--- src/rtl/num_text_formatter.sv ---
// Binary-to-text formatter: label slots followed by right-aligned decimal digits, 6-bit char codes.
// Optional NUM_TEXT_ZERO_PAD_EN renders leading zeros as '0' instead of blank.
module num_text_formatter #(
    parameter int unsigned VALUE_WIDTH = 20,
    parameter int unsigned NUM_DIGITS  = 6,
    parameter int unsigned LABEL_LEN   = 4
) (
    input  logic                   clk,
    input  logic                   rst_n,
    input  logic                   start,
    input  logic [VALUE_WIDTH-1:0] value,
    input  logic [LABEL_LEN*6-1:0] label,
    output logic                   busy,
    output logic                   done,
    output logic                   overflow,
    output logic [95:0]            text
);

    // Digits needed to hold the largest input, so add-3 never spills for any value.
    localparam int unsigned LOG_DIGITS = (VALUE_WIDTH * 30103) / 100000 + 1;
    localparam int unsigned BCD_DIGITS = (LOG_DIGITS > NUM_DIGITS) ? LOG_DIGITS : NUM_DIGITS;
    localparam int unsigned BCD_W      = BCD_DIGITS * 4;
    localparam int unsigned SHIFT_W    = BCD_W + VALUE_WIDTH;
    localparam int unsigned CNT_W      = $clog2(VALUE_WIDTH + 1);

    localparam logic [5:0] CODE_ZERO = 6'd53;
    localparam logic [5:0] CODE_NINE = 6'd62;
`ifdef NUM_TEXT_ZERO_PAD_EN
    localparam logic [5:0] LEAD_CODE = CODE_ZERO;
`else
    localparam logic [5:0] LEAD_CODE = 6'd0;
`endif

    function automatic logic [63:0] pow10(input int unsigned n);
        logic [63:0] r;
        r = 64'd1;
        for (int unsigned i = 0; i < n; i++) begin
            r = r * 64'd10;
        end
        return r;
    endfunction

    localparam logic [63:0] SAT_LIMIT = pow10(NUM_DIGITS);

    if ((LABEL_LEN + NUM_DIGITS) > 16) begin : g_bad_layout
        $error("num_text_formatter: LABEL_LEN + NUM_DIGITS must not exceed 16");
    end

    typedef enum logic [1:0] {
        StIdle,
        StConvert,
        StPack
    } state_e;

    state_e state_q, state_d;

    logic [SHIFT_W-1:0]     shift_q;
    logic [SHIFT_W-1:0]     shift_adj;
    logic [SHIFT_W-1:0]     shift_d;
    logic [LABEL_LEN*6-1:0] label_q;
    logic                   sat_q;
    logic [CNT_W-1:0]       cnt_q;
    logic [95:0]            text_q;
    logic [95:0]            text_d;
    logic                   done_q;
    logic                   overflow_q;

    // State register
    always_ff @(posedge clk or negedge rst_n) begin
        if (!rst_n) begin
            state_q <= StIdle;
        end else begin
            state_q <= state_d;
        end
    end

    // Next-state logic
    always_comb begin
        state_d = state_q;
        case (state_q)
            StIdle: begin
                if (start) begin
                    state_d = StConvert;
                end
            end
            StConvert: begin
                if (cnt_q == CNT_W'(1)) begin
                    state_d = StPack;
                end
            end
            StPack: begin
                state_d = StIdle;
            end
            default: begin
                state_d = StIdle;
            end
        endcase
    end

    // Output logic
    always_comb begin
        busy = 1'b0;
        case (state_q)
            StConvert, StPack: busy = 1'b1;
            default:           busy = 1'b0;
        endcase
    end

    // Double-dabble step: correct every nibble >= 5, then shift the whole {bcd, value} word.
    always_comb begin
        shift_adj = shift_q;
        for (int unsigned i = 0; i < BCD_DIGITS; i++) begin
            if (shift_q[VALUE_WIDTH + 4*i +: 4] >= 4'd5) begin
                shift_adj[VALUE_WIDTH + 4*i +: 4] = shift_q[VALUE_WIDTH + 4*i +: 4] + 4'd3;
            end
        end
        shift_d = shift_adj << 1;
    end

    // Text assembly from the finished BCD digits; slot order is most significant digit first.
    always_comb begin
        logic       lead;
        logic [3:0] dig;
        logic [5:0] code;
        lead   = 1'b1;
        dig    = 4'd0;
        code   = 6'd0;
        text_d = '0;
        text_d[LABEL_LEN*6-1:0] = label_q;
        for (int unsigned s = 0; s < NUM_DIGITS; s++) begin
            dig = shift_q[VALUE_WIDTH + 4*(NUM_DIGITS - 1 - s) +: 4];
            if ((dig != 4'd0) || (s == NUM_DIGITS - 1)) begin
                lead = 1'b0;
            end
            if (sat_q) begin
                code = CODE_NINE;
            end else if (lead) begin
                code = LEAD_CODE;
            end else begin
                code = CODE_ZERO + {2'b00, dig};
            end
            text_d[(LABEL_LEN + s)*6 +: 6] = code;
        end
    end

    // Datapath and registered outputs
    always_ff @(posedge clk or negedge rst_n) begin
        if (!rst_n) begin
            shift_q    <= '0;
            label_q    <= '0;
            sat_q      <= 1'b0;
            cnt_q      <= '0;
            text_q     <= '0;
            done_q     <= 1'b0;
            overflow_q <= 1'b0;
        end else begin
            done_q <= 1'b0;
            case (state_q)
                StIdle: begin
                    if (start) begin
                        shift_q <= {{BCD_W{1'b0}}, value};
                        label_q <= label;
                        sat_q   <= (64'(value) >= SAT_LIMIT);
                        cnt_q   <= CNT_W'(VALUE_WIDTH);
                    end
                end
                StConvert: begin
                    shift_q <= shift_d;
                    cnt_q   <= cnt_q - CNT_W'(1);
                end
                StPack: begin
                    text_q     <= text_d;
                    overflow_q <= sat_q;
                    done_q     <= 1'b1;
                end
                default: ;
            endcase
        end
    end

    assign text     = text_q;
    assign done     = done_q;
    assign overflow = overflow_q;

endmodule
--- config.mk ---
export PLATFORM = asap7
export DESIGN_NAME = num_text_formatter
export DESIGN_NICKNAME = d
export VERILOG_FILES = /design/src/rtl/num_text_formatter.sv
export SDC_FILE = /design/constraint.sdc
export NUM_CORES = 1
export LEC_CHECK = 0
export BUFFER_PORTS_ARGS = -buffer_cell BUFx2_ASAP7_75t_R
export CAP_MARGIN = 5
export CORE_ASPECT_RATIO = 1.4
export CORE_MARGIN = 1.2
export CORE_UTILIZATION = 40
export CORNER = TC
export CTS_BUF_LIST = BUFx8_ASAP7_75t_R
export DETAILED_ROUTE_END_ITERATION = 12
export PLACE_DENSITY_LB_ADDON = 0.1
export REMOVE_ABC_BUFFERS = 1
export SYNTH_ARGS = -nofsm -noshare
export SYNTH_HDL_FRONTEND = slang
export SYNTH_SLANG_ARGS = --single-unit
--- constraint.sdc ---
# times in ps, capacitances in fF
create_clock -name clk -period 630 [get_ports clk]
set_input_delay 31.5 -clock clk [delete_from_list [all_inputs] [get_ports clk]]
set_output_delay 31.5 -clock clk [all_outputs]
set_load 1 [all_outputs]
[Word-level counts from Yosys, hierarchy flattened]
Cells that the tools add are included.
Storage, ports and cells
  logic and storage cells: 78
  input bits: 47
  output and inout port bits: 99
  register bits: 142
Operators by class
  reduce and logical (&&, ||, !) cells: 11
  magnitude comparators: 8
  mux-type cells: 32
  add/subtract/negate cells: 14
  eq/ne operators: 5
Operators with widths (count)
  $pmux 48 s2: 1
  $mux 6: 11
  $mux 48: 1
  $add 5x5->6 const A: 6
  $ge 4x3->1 const B: 7
  $add 4x2->4 const B: 6
  $mux 4: 6
  $ge 20x20->1 const B: 1
  $reduce_bool 4->1: 5
  $pmux 5 s2: 1
  $mux 1: 7
  $reduce_and 2->1: 3
  $eq 5x1->1 const B: 1
  $mux 5: 1
  $sub 5x1->5 const B: 1
  $mux 2: 2
  $ne 2x2->1 const B: 2
  $pmux 2 s2: 1
  $add 3x2->3 const B: 1
  $mux 3: 1
  $eq 2x1->1 const B: 1
  $eq 2x2->1 const B: 1
  $logic_not 2->1: 1
  $reduce_bool 2->1: 1
  $reduce_or 2->1: 1

[Logic depth before layout (Yosys ltp)]
Gate-level depths: netlist (run 1).
  word-level depth: 8
  gate-level depth with buffers: 7
  gate-level depth less buffers: 5

[Worst setup path before layout (run 1)]
Ideal clock, no wire load.
  path kind: reg-to-output
  start point: register state_q[0]
  end point: output port busy
  buffers on the path: 2
  setup slack: 378.5 ps
  cell stages (with the launch flop): 6
  required time: 598.5 ps
  arrival time: 220.0 ps
  cell sequence: DFFASRHQNx1 -> INVx2 -> BUFx2 -> NAND2x1 -> BUFx3 -> NAND2x1
On the way
  word-level cells in the longest chain between the ends: 3
  elaborated cells on any way between the ends: 4
  classes of those cells: eq/ne (2); mux (1); reduce/logical (1)
Ends and longest elaborated chain
  start, declared: RTL line 55  | state_e state_q, state_d;
  start signal, assigned: RTL line 71  | state_q <= StIdle;
  start signal, assigned: RTL line 73  | state_q <= state_d;
  $eq 2x1->1 or $eq 2x2->1 (tied branches): RTL line 103  | case (state_q)
  $reduce_or 2->1 *: RTL line 103
  $mux 1 *: RTL line 103
  end, declared: RTL line 13  | output logic busy,
Mark *: on every way between the ends. The rest lies on a longest branch, timed or not.

[Worst setup path after layout (run 1)]
Same ends and word-level chain as after synthesis.

==> summary.md, run 1 <==
| Metric | Value |
|---|---|
| Tmin final | 457 ps |
| Routed Wire Length | 2100 µm |
| Site row count | 69 |
| Worst min path class | in2async |
| MaxCap Viol Count | 0 |
| RSZ-0062 raised after global routing | false |
| Final core occ | between 40% and 50% |
| Yosys reg bits | 132 |
| Syn Area/Cell | roughly 0.15 µm² |
| Syn Std Cell Area | 102 µm² |
| Gr ovfl total | 0 |
| Leakage power | between 70 and 80 nW |
| Critical path arrival | ~430 ps |
| CP required | 599 ps |
| GPL Wtd Cong | about 0.52 |
| Slew headroom | between 20 and 25% |
| Fin Clk Skew | between 3 and 4 ps |
| First-pass GRT wire length | between 3000 and 4000 µm |
| Power Density | ~9700 nW/µm² |
| TritonCTS buffer count | 17 |
| Least-Margin Pin Slew | between 200 and 250 ps |
| TritonRoute pass-1 iters | 6 |
| I/O Pins | ~150 |
| Clock buffer depth | 2 |
| Port Buffers | 109 |
| Final Hold Vio Count | 0 |
| DRC viols | 0 |
| YS warnings | 1 |
| Outcome | finished, final reports clean |
| Mapped Cells | roughly 700 |
| CTS H-tree lvls | 4 |
| Startpoint types | flip-flop |
| CTS Sinks | roughly 130 |
| Initial DRC Count | between 150 and 200 |
| FILL cells | around 1300 |
| Die Y | about 21 µm |
| Post-DP HPWL | around 1500 µm |
| Critical path peak fanout | 25 |
| Clk slew on worst S/H paths | approximately 16 ps |
| Hold buffers post-CTS | 25 |
| CTS root buffer | BUFx8 |
| Routed via count | between 6000 and 7000 |
| Pins over their slew limit | 0 |
| Avg WL per Cell | 1.95 µm |
| Total area of sequential cells | about 50 µm² |
| Area of the core | 250 µm² |
| Yosys cell types | 42 |
| Post-route ant nets | 0 |
| Setup CP Type | reg2out |
| Sequential-to-total area share from yosys stat | around half |
| Layout area overhead | 16.5% |
| Cells resized by post-CTS repair | 0 |
| Area of the multi-input gates | 38.7 µm² |
| Tcrit/Tclk final | about 73% |
| Setup tns final | 0 ps |
| Vias in the first global route | 6739 |
| Nets@finish | between 900 and 1000 |
| # diodes | 0 |
| Setup-failing EPs final | 0 |
| Largest net degree at the start of global routing | 84 |
| Insertion delay to the later sink of the worst-skew pair | 63 ps |
| Gr usage total | 7.59% |
| FMAX | between 2000 and 2500 MHz |
| Die X | 15.9 µm |
| Setup bufs post-CTS | 0 |
| Hold WS | around 2.2 ps |
| TritonCTS clock tree | done |
| Maximum vdd drop | approximately 2.1 mV |
| Starting Density | approximately 41% |
| R2R Setup Slk | 193 ps |
| Crit. End Element | output pin |
| Drt via density | 6.31 |
| Fraction of layout cells with a size suffix above 1 | 30.1% |
| Die area | around 340 µm² |
worst paths after layout:
check,end,startpoint,cells after the start
max in group asynchronous,shift_q[9],rst_n,2
worst max-delay path,busy,state_q[0],4
worst min register to register,text[42],text[42],1
worst max register to register,text[44],state_q[1],5
min in group clk,shift_q[0],value[0],3
worst min-delay path,text[1],rst_n,1
cell usage after synthesis, drive strengths merged:
cell type  number  area share [%]
AND2            3            0.26
AND3            8            0.68
AND4           14             1.5
AND5            1            0.11
AO21           57             4.9
AO22            2            0.26
AO32           11             1.3
AOI21          22             2.5
AOI211          1            0.17
AOI22          17             2.4
BUF            98             8.8
DFFASRHQN     132              49
INV           102             4.4
NAND2          43             3.8
NAND3           1            0.16
NOR2           36             3.1
NOR3            2            0.31
OA21           40             4.0
OA211          29             3.3
OA22            2            0.28
OA222           1            0.17
OAI21           8            0.91
OAI22          10             1.4
OR2             5            0.43
OR3            27             2.3
OR4             4            0.41
OR5             1            0.11
TIEHI           1           0.043
TIELO           1           0.043
XNOR2          19             3.0
XOR2            1            0.16
cells in the final DEF, fill, tap and decap left out, types with 6 or more instances in the layout:
cell type    count
INVx1          100
AO32x1          11
AO21x1          56
TIELOx1         36
NAND2x1         41
XNOR2x2         19
NOR2x1          36
OA21x2          40
DFFASRHQNx1    132
AOI21x1         22
AND3x1           8
AOI22x1         17
OAI21x1          8
OAI22x1         10
OA211x2         29
AND4x1           8
BUFx2          133
BUFx8           21
OR3x1           27
TIEHIx1        132
AND4x2           6
cell type report:
type	count	area share (%)
timing repair buffer	139	8.58
multi-input combinational	365	32.5
sequential	132	42.0
inverter	102	3.79
clock buffer	21	3.08
clock inverter	10	0.575
tap	138	3.37
tie	168	6.16
through the flow:
step / power [mW] / area [µm²] / instances / worst slack [ps]
6_report: 1.15 / 119 / 1075 / 173
5_1_grt: 1.20 / 119 / 1075 / 150
4_1_cts: 1.16 / 119 / 1075 / 169
3_5_place_dp: 0.945 / 113 / 1019 / 195
3_3_place_gp: 0.937 / 113 / 1019 / 203
2_1_floorplan: 0.843 / 101 / 767 / 133
registers in the layout, summed over array words and instances, names as in the netlist:
signal    count
shift_q      44
label_q      24
sat_q         1
text         54
done          1
cnt_q         5
overflow      1
state_q       2
metal layers:
metal	wire, µm	GRT usage, %	part of all wire, %
M7	0	0	0
M3	1110	16.5	53
M5	66	2.15	3.1
M6	0	0	0
M4	184	2.40	8.8
M2	735	15.9	35
power by group:
part	leakage (nW)	internal, mW	switching (mW)
sequential	21.3	0.352	0.110
clock	5.70	0.117	0.0936
combinational	50.0	0.261	0.217
logic make-up after synthesis:
| family | Yosys count | share of synthesized area [%] |
|---|---|---|
| compound gates | 200 | 21.6 |
| buf+inv | 200 | 13.2 |
| simple gates | 145 | 13.1 |
| flops | 132 | 48.9 |
| xor+xnor | 20 | 3.13 |
| other cells | 2 | 0.0854 |
critical path, stage by stage, from the launching register on:
cell and delay [ps]:
DFFASRHQNx1 138, INVx2 65, NAND2x1 106, NAND2x1 20, BUFx2 27
Note: power is estimated with default switching activity, not from simulation.
==> run 2: changes to the inputs <==
Settings changed: ABC_AREA set to 1.
Clock period 630 ps to 465 ps, I/O delays scaled along.
==> summary.md, run 2 <==
| Metric | Value |
|---|---|
| Power Density | between 10000 and 15000 nW/µm² |
| Top cell type by total area after synthesis | DFFASRHQNx1 |
| Count leader, synth | DFFASRHQNx1 |
| Critical path arrival | 347 ps |
| TritonRoute pass-1 iters | 3 |
| Slew headroom | approximately 39% |
| Post-place setup slack | roughly 140 ps |
| Avg WL per Cell | roughly 1.8 µm |
| Starting Density | about two fifths |
| TritonCTS buffer count | 17 |
| Clk slew on worst S/H paths | ~16 ps |
| Leading cell types by count after synthesis | DFFASRHQNx1 (132), AO21x1 (102), INVx1 (95), NOR2x1 (89), BUFx2 (57) |
| Yosys reg bits | 132 |
| Post-DP HPWL | 1410 µm |
| Sequential-to-total area share from yosys stat | 51.1% |
| MaxCap Viol Count | 0 |
| FILL cells | 1281 |
| Most frequent cells in the layout | BUFx2 (194), DFFASRHQNx1 (132), TIEHIx1 (132) |
| GPL Wtd Cong | between 0.5 and 0.6 |
| Crit. End Element | output pin |
| Setup bufs post-CTS | 0 |
| Leakage power | 84.3 nW |
| Setup-failing EPs final | 0 |
| Insertion delay to the later sink of the worst-skew pair | roughly 63 ps |
| Syn Std Cell Area | 97.9 µm² |
| Yosys cell types | 33 |
| Tmin final | 370 ps |
| Ranking of synthesized cells by area | DFFASRHQNx1 (51%), AO21x1 (9.1%), NOR2x1 (8.0%) |
| First-pass GRT wire length | between 3000 and 4000 µm |
| Share of synthesized flip-flops with an asynchronous set or reset | 100% |
| Pins over their slew limit | 0 |
| Number of flip-flops in the largest register | 54 |
| Worst min path class | in2reg |
| Area of the core | approximately 240 µm² |
| # diodes | 0 |
| Mapped Cells | 672 |
| Setup tns final | 0 ps |
| CP max-delay cell | DFFASRHQNx1 |
| CTS Sinks | roughly 130 |
| Critical path buffer and inverter count | 3 |
| Routed Wire Length | 2010 µm |
| FMAX | around 2700 MHz |
| Post-route ant nets | 0 |
| CP required | between 400 and 500 ps |
| Synth Flop Type | DFFASRHQNx1 |
| Critical path peak fanout | 23 |
| Setup CP Type | reg2out |
| Worst path top cell family by delay | buffers and inverters |
| YS warnings | 1 |
| Hold WS | about 2.4 ps |
| Top-area cell type share of the netlist area | between 50% and 60% |
| Fraction of layout cells with a size suffix above 1 | between 20% and 30% |
| Final Power | around 1.8 mW |
| Gr usage total | 7.65% |
| Nets@finish | a little over 1000 |
| Crit path cell chain | INVx1 > NOR2x2 > INVx2 > NAND2x1 > BUFx2 |
| Layout area overhead | 25.4% |
| I/O Pins | 146 |
| CTS H-tree lvls | 4 |
| Gr ovfl total | 0 |
| Commonest non-fill, non-tap cell in the layout | BUFx2 |
| Vias in the first global route | approximately 6700 |
| Die Y | roughly 21 µm |
| Drt via density | 6.06 |
| Die area | about 330 µm² |
| Fin Clk Skew | ~4.8 ps |
| Final Hold Vio Count | 0 |
| DRC viols | 0 |
| CTS root buffer | BUFx8 |
| RSZ-0062 raised after global routing | false |
| Tcrit/Tclk final | between 70 and 80% |
| Maximum vdd drop | 3.37 mV |
| Site row count | 67 |
| Syn Area/Cell | around 0.15 µm² |
| Initial DRC Count | between 150 and 200 |
| Die X | between 15 and 20 µm |
| Worst setup margin | around 95 ps |
| Routed via count | about 7000 |
| Largest net degree at the start of global routing | 63 |
| Largest stage delay, worst path | about 80 ps |
| Least-Margin Pin Slew | approximately 200 ps |
| Clock buffer depth | 2 |
| Outcome | finished, final reports clean |
| TritonCTS clock tree | done |
| Startpoint types | flip-flop |
| Port Buffers | about 110 |
==> run 2: changes by cell type after synthesis, sizes merged, moves of 16 or more <==
cell | previous run | this run
XNOR2 | 19 | 3
NAND2 | 43 | 25
AOI21 | 22 | 3
OA21 | 40 | 12
AO21 | 57 | 102
NOR2 | 36 | 93
OAI22 | 10 | 32
OA211 | 29 | 0
BUF | 98 | 72
OR3 | 27 | 7
==> run 2: cell families (layout without fill, tap and decap cells) <==
| kind of cell | after synthesis | count (layout) | share of synthesized area [%] |
|---|---|---|---|
| xor+xnor | 14 | 14 | 2.29 |
| simple gates | 153 | 153 | 14.3 |
| flops | 132 | 132 | 51.1 |
| other cells | 2 | 168 | 0.0894 |
| buf+inv | 173 | 336 | 10.4 |
| compound gates | 198 | 198 | 21.8 |
==> run 2: where the power goes <==
| group | internal [mW] | switching [mW] |
|---|---|---|
| combinational | 0.392 | 0.397 |
| sequential | 0.576 | 0.128 |
| clock | 0.152 | 0.129 |
| total | 1.12 | 0.655 |
==> run 2: per-layer routing <==
metal  up-vias  routed length, µm  GRT usage, %
M5           0                 88          2.66
M3         332               1050          16.3
M7           -                  0             0
M4          99                135          2.66
M2        3841                736          15.7
M1        2604                  -             -
M6           0                  0             0
==> run 2: tightest hold or removal path, stage by stage <==
cell	delay, ps
BUFx2	16
INVx1	12
AO21x1	20
OAI21x1	8
==> run 2: metrics by stage <==
stage,utilization (%),area (µm²),std cells
2_1_floorplan,-,99.5,766
3_3_place_gp,47.1,112,1017
3_5_place_dp,47.1,112,1017
4_1_cts,51.5,123,1133
5_1_grt,51.5,123,1135
6_report,51.5,123,1135
==> run 2: path summary, 6_finish.rpt <==
| path | depth (start not counted) | slack, ps | endpoint | from |
|---|---|---|---|---|
| hold / removal | 4 | 2 | shift_q[9] | value[9] |
| max in group asynchronous | 4 | 335 | text[8] | rst_n |
| hold reg to reg | 1 | 57 | text[58] | text[58] |
| setup / recovery | 5 | 95 | busy | state_q[1] |
| min in group asynchronous | 3 | 9 | text[51] | rst_n |
| setup reg to reg | 6 | 127 | text[22] | state_q[0] |
==> run 2: layout make-up <==
cell class | count | area [µm²] | area share (%)
clock buffer | 20 | 3.50 | 2.85
sequential | 132 | 50.0 | 40.8
clock inverter | 12 | 0.758 | 0.617
multi-input combinational | 365 | 37.6 | 30.6
tie | 168 | 7.35 | 5.98
timing repair buffer | 203 | 15.1 | 12.3
inverter | 101 | 4.53 | 3.69
tap | 134 | 3.91 | 3.18
==> run 2: what timing repair did <==
item                      CTS  global route
hold endpoints to repair   74             2
hold buffers               84             2
gates resized for setup     0             0
==> run 3: changes to the inputs <==
Settings changed: ABC_AREA 1 to 0.
Clock period 465 ps to 375 ps, I/O delays scaled along.
==> summary.md, run 3 (same netlist as run 1, synthesis figures left out) <==
| Metric | Value |
|---|---|
| DRC viols | 0 |
| CTS Sinks | 132 |
| Setup CP Type | reg2out |
| Slew headroom | between 40% and 50% |
| M3 routed WL | roughly 1100 µm |
| Final Hold Vio Count | 0 |
| FILL cells | 1340 |
| Largest net degree at the start of global routing | 68 |
| Gr ovfl total | 0 |
| Fin Clk Skew | around 3.8 ps |
| TritonCTS clock tree | done |
| GPL Wtd Cong | approximately 0.52 |
| Crit. End Element | output pin |
| FMAX | slightly below 3000 MHz |
| Layout area overhead | 20.9% |
| Vias in the first global route | around 6800 |
| Leakage power | between 80 and 90 nW |
| Commonest non-fill, non-tap cell in the layout | BUFx2 |
| Setup-failing EPs final | 0 |
| Hold buffers post-CTS | 74 |
| Placed cell count | ~1000 |
| Starting Density | about 40% |
| Post-DP HPWL | ~1500 µm |
| Worst min path class | in2reg |
| Avg WL per Cell | approximately 1.9 µm |
| CTS H-tree lvls | 4 |
| Number of flip-flops in the largest register | 54 |
| Critical path peak fanout | 16 |
| Post-route ant nets | 0 |
| Clk slew on worst S/H paths | 16 ps |
| Die area | roughly 340 µm² |
| Tcrit/Tclk final | 89.5% |
| Least-Margin Pin Slew | about 180 ps |
| Tmin final | around 340 ps |
| TritonRoute pass-1 iters | 3 |
| Final non-filler cell total | around 1100 |
| Setup bufs post-CTS | 0 |
| M4 routed WL | 179 µm |
| Die X | around 16 µm |
| # diodes | 0 |
| Nets@finish | roughly 1000 |
| Cells resized by post-CTS repair | 0 |
| Site row count | around 70 |
| I/O Pins | between 100 and 150 |
| CP required | roughly 360 ps |
| Most frequent cells in the layout | BUFx2 (182), DFFASRHQNx1 (132), TIEHIx1 (132) |
| Critical path arrival | 317 ps |
| Gr usage total | 7.67% |
| Routed Wire Length | roughly 2100 µm |
| Routed via count | 7084 |
| Drt via density | approximately 6.2 |
| Clock buffer depth | 2 |
| TritonCTS buffer count | 17 |
| Outcome | finished, final reports clean |
| DRT M2 WL | 744 µm |
| Initial DRC Count | around 140 |
| Port Buffers | between 100 and 150 |
| Startpoint types | flip-flop |
| First-pass GRT wire length | around 3400 µm |
| RSZ-0062 raised after global routing | false |
| Insertion delay to the later sink of the worst-skew pair | ~64 ps |
| Die Y | 21.3 µm |
| Pins over their slew limit | 0 |
| Area of the core | between 200 and 300 µm² |
| Power Density | roughly 16000 nW/µm² |
| Fraction of layout cells with a size suffix above 1 | approximately a third |
| CTS root buffer | BUFx8 |
| Maximum vdd drop | 3.43 mV |
| MaxCap Viol Count | 0 |
| Setup tns final | 0 ps |
## run 3: cell types whose count changed in the layout (fill, tap and decap cells not counted), sizes merged, moves of 18 or more
cell   before  now
NOR2       93   36
OR3         7   27
OA21       12   40
NAND2      25   43
OAI22      32   10
OA211       0   29
AO21      102   57
AOI21       3   22
## run 3: per-layer routing
| metal | GRT usage (%) | vias up | share of wire [%] |
|---|---|---|---|
| M7 | 0 | - | 0 |
| M6 | 0 | 0 | 0 |
| M5 | 1.96 | 0 | 2.8 |
| M4 | 2.69 | 82 | 8.5 |
| M3 | 16.5 | 344 | 53 |
| M2 | 16.1 | 3986 | 35 |
| M1 | - | 2672 | - |
## run 3: area by class of cell
cell class / instances / area (µm²) / share of cell area (%)
Sequential cell: 132 / 50.0 / 40.4
Multi-Input combinational cell: 365 / 38.7 / 31.3
Timing Repair Buffer: 197 / 14.8 / 11.9
Tie cell: 168 / 7.35 / 5.94
Inverter: 102 / 4.52 / 3.65
Tap cell: 138 / 4.02 / 3.25
Clock buffer: 19 / 3.32 / 2.69
Clock inverter: 13 / 1.01 / 0.813
## run 3: worst paths after layout
kind | from | to | slack, ps | cells past startpoint
min in group asynchronous | rst_n | text[0] | 10 | 3
hold reg to reg | text[49] | text[49] | 57 | 1
setup / recovery | state_q[0] | busy | 39 | 4
setup reg to reg | state_q[0] | label_q[20] | 72 | 5
hold / removal | start | cnt_q[0] | 3 | 3
max in group asynchronous | rst_n | shift_q[27] | 244 | 4
## run 3: critical path, cell delays in order (launching register included)
cell	delay, ps
DFFASRHQNx1	74
INVx2	38
NAND2x1	92
NAND2x1	19
BUFx2	26
## run 3: metrics by stage
step | util [%] | cell area (µm²) | power (mW) | hold slack [ps] | worst slack (ps)
5_1_grt | 49.4 | 124 | 2.02 | 1.34 | 21.8
3_3_place_gp | 45.5 | 114 | 1.57 | 43.0 | 81.2
4_1_cts | 49.4 | 124 | 1.96 | 0.593 | 34.5
2_1_floorplan | - | 101 | 1.42 | -2.41 | -122
6_report | 49.4 | 124 | 1.95 | 3.13 | 39.3
3_5_place_dp | 45.5 | 114 | 1.59 | 42.3 | 76.7
## run 3: power by group
part,leakage [nW],internal (mW),switching [mW]
clock network,5.64,0.184,0.169
registers,21.3,0.591,0.171
logic,55.3,0.450,0.380
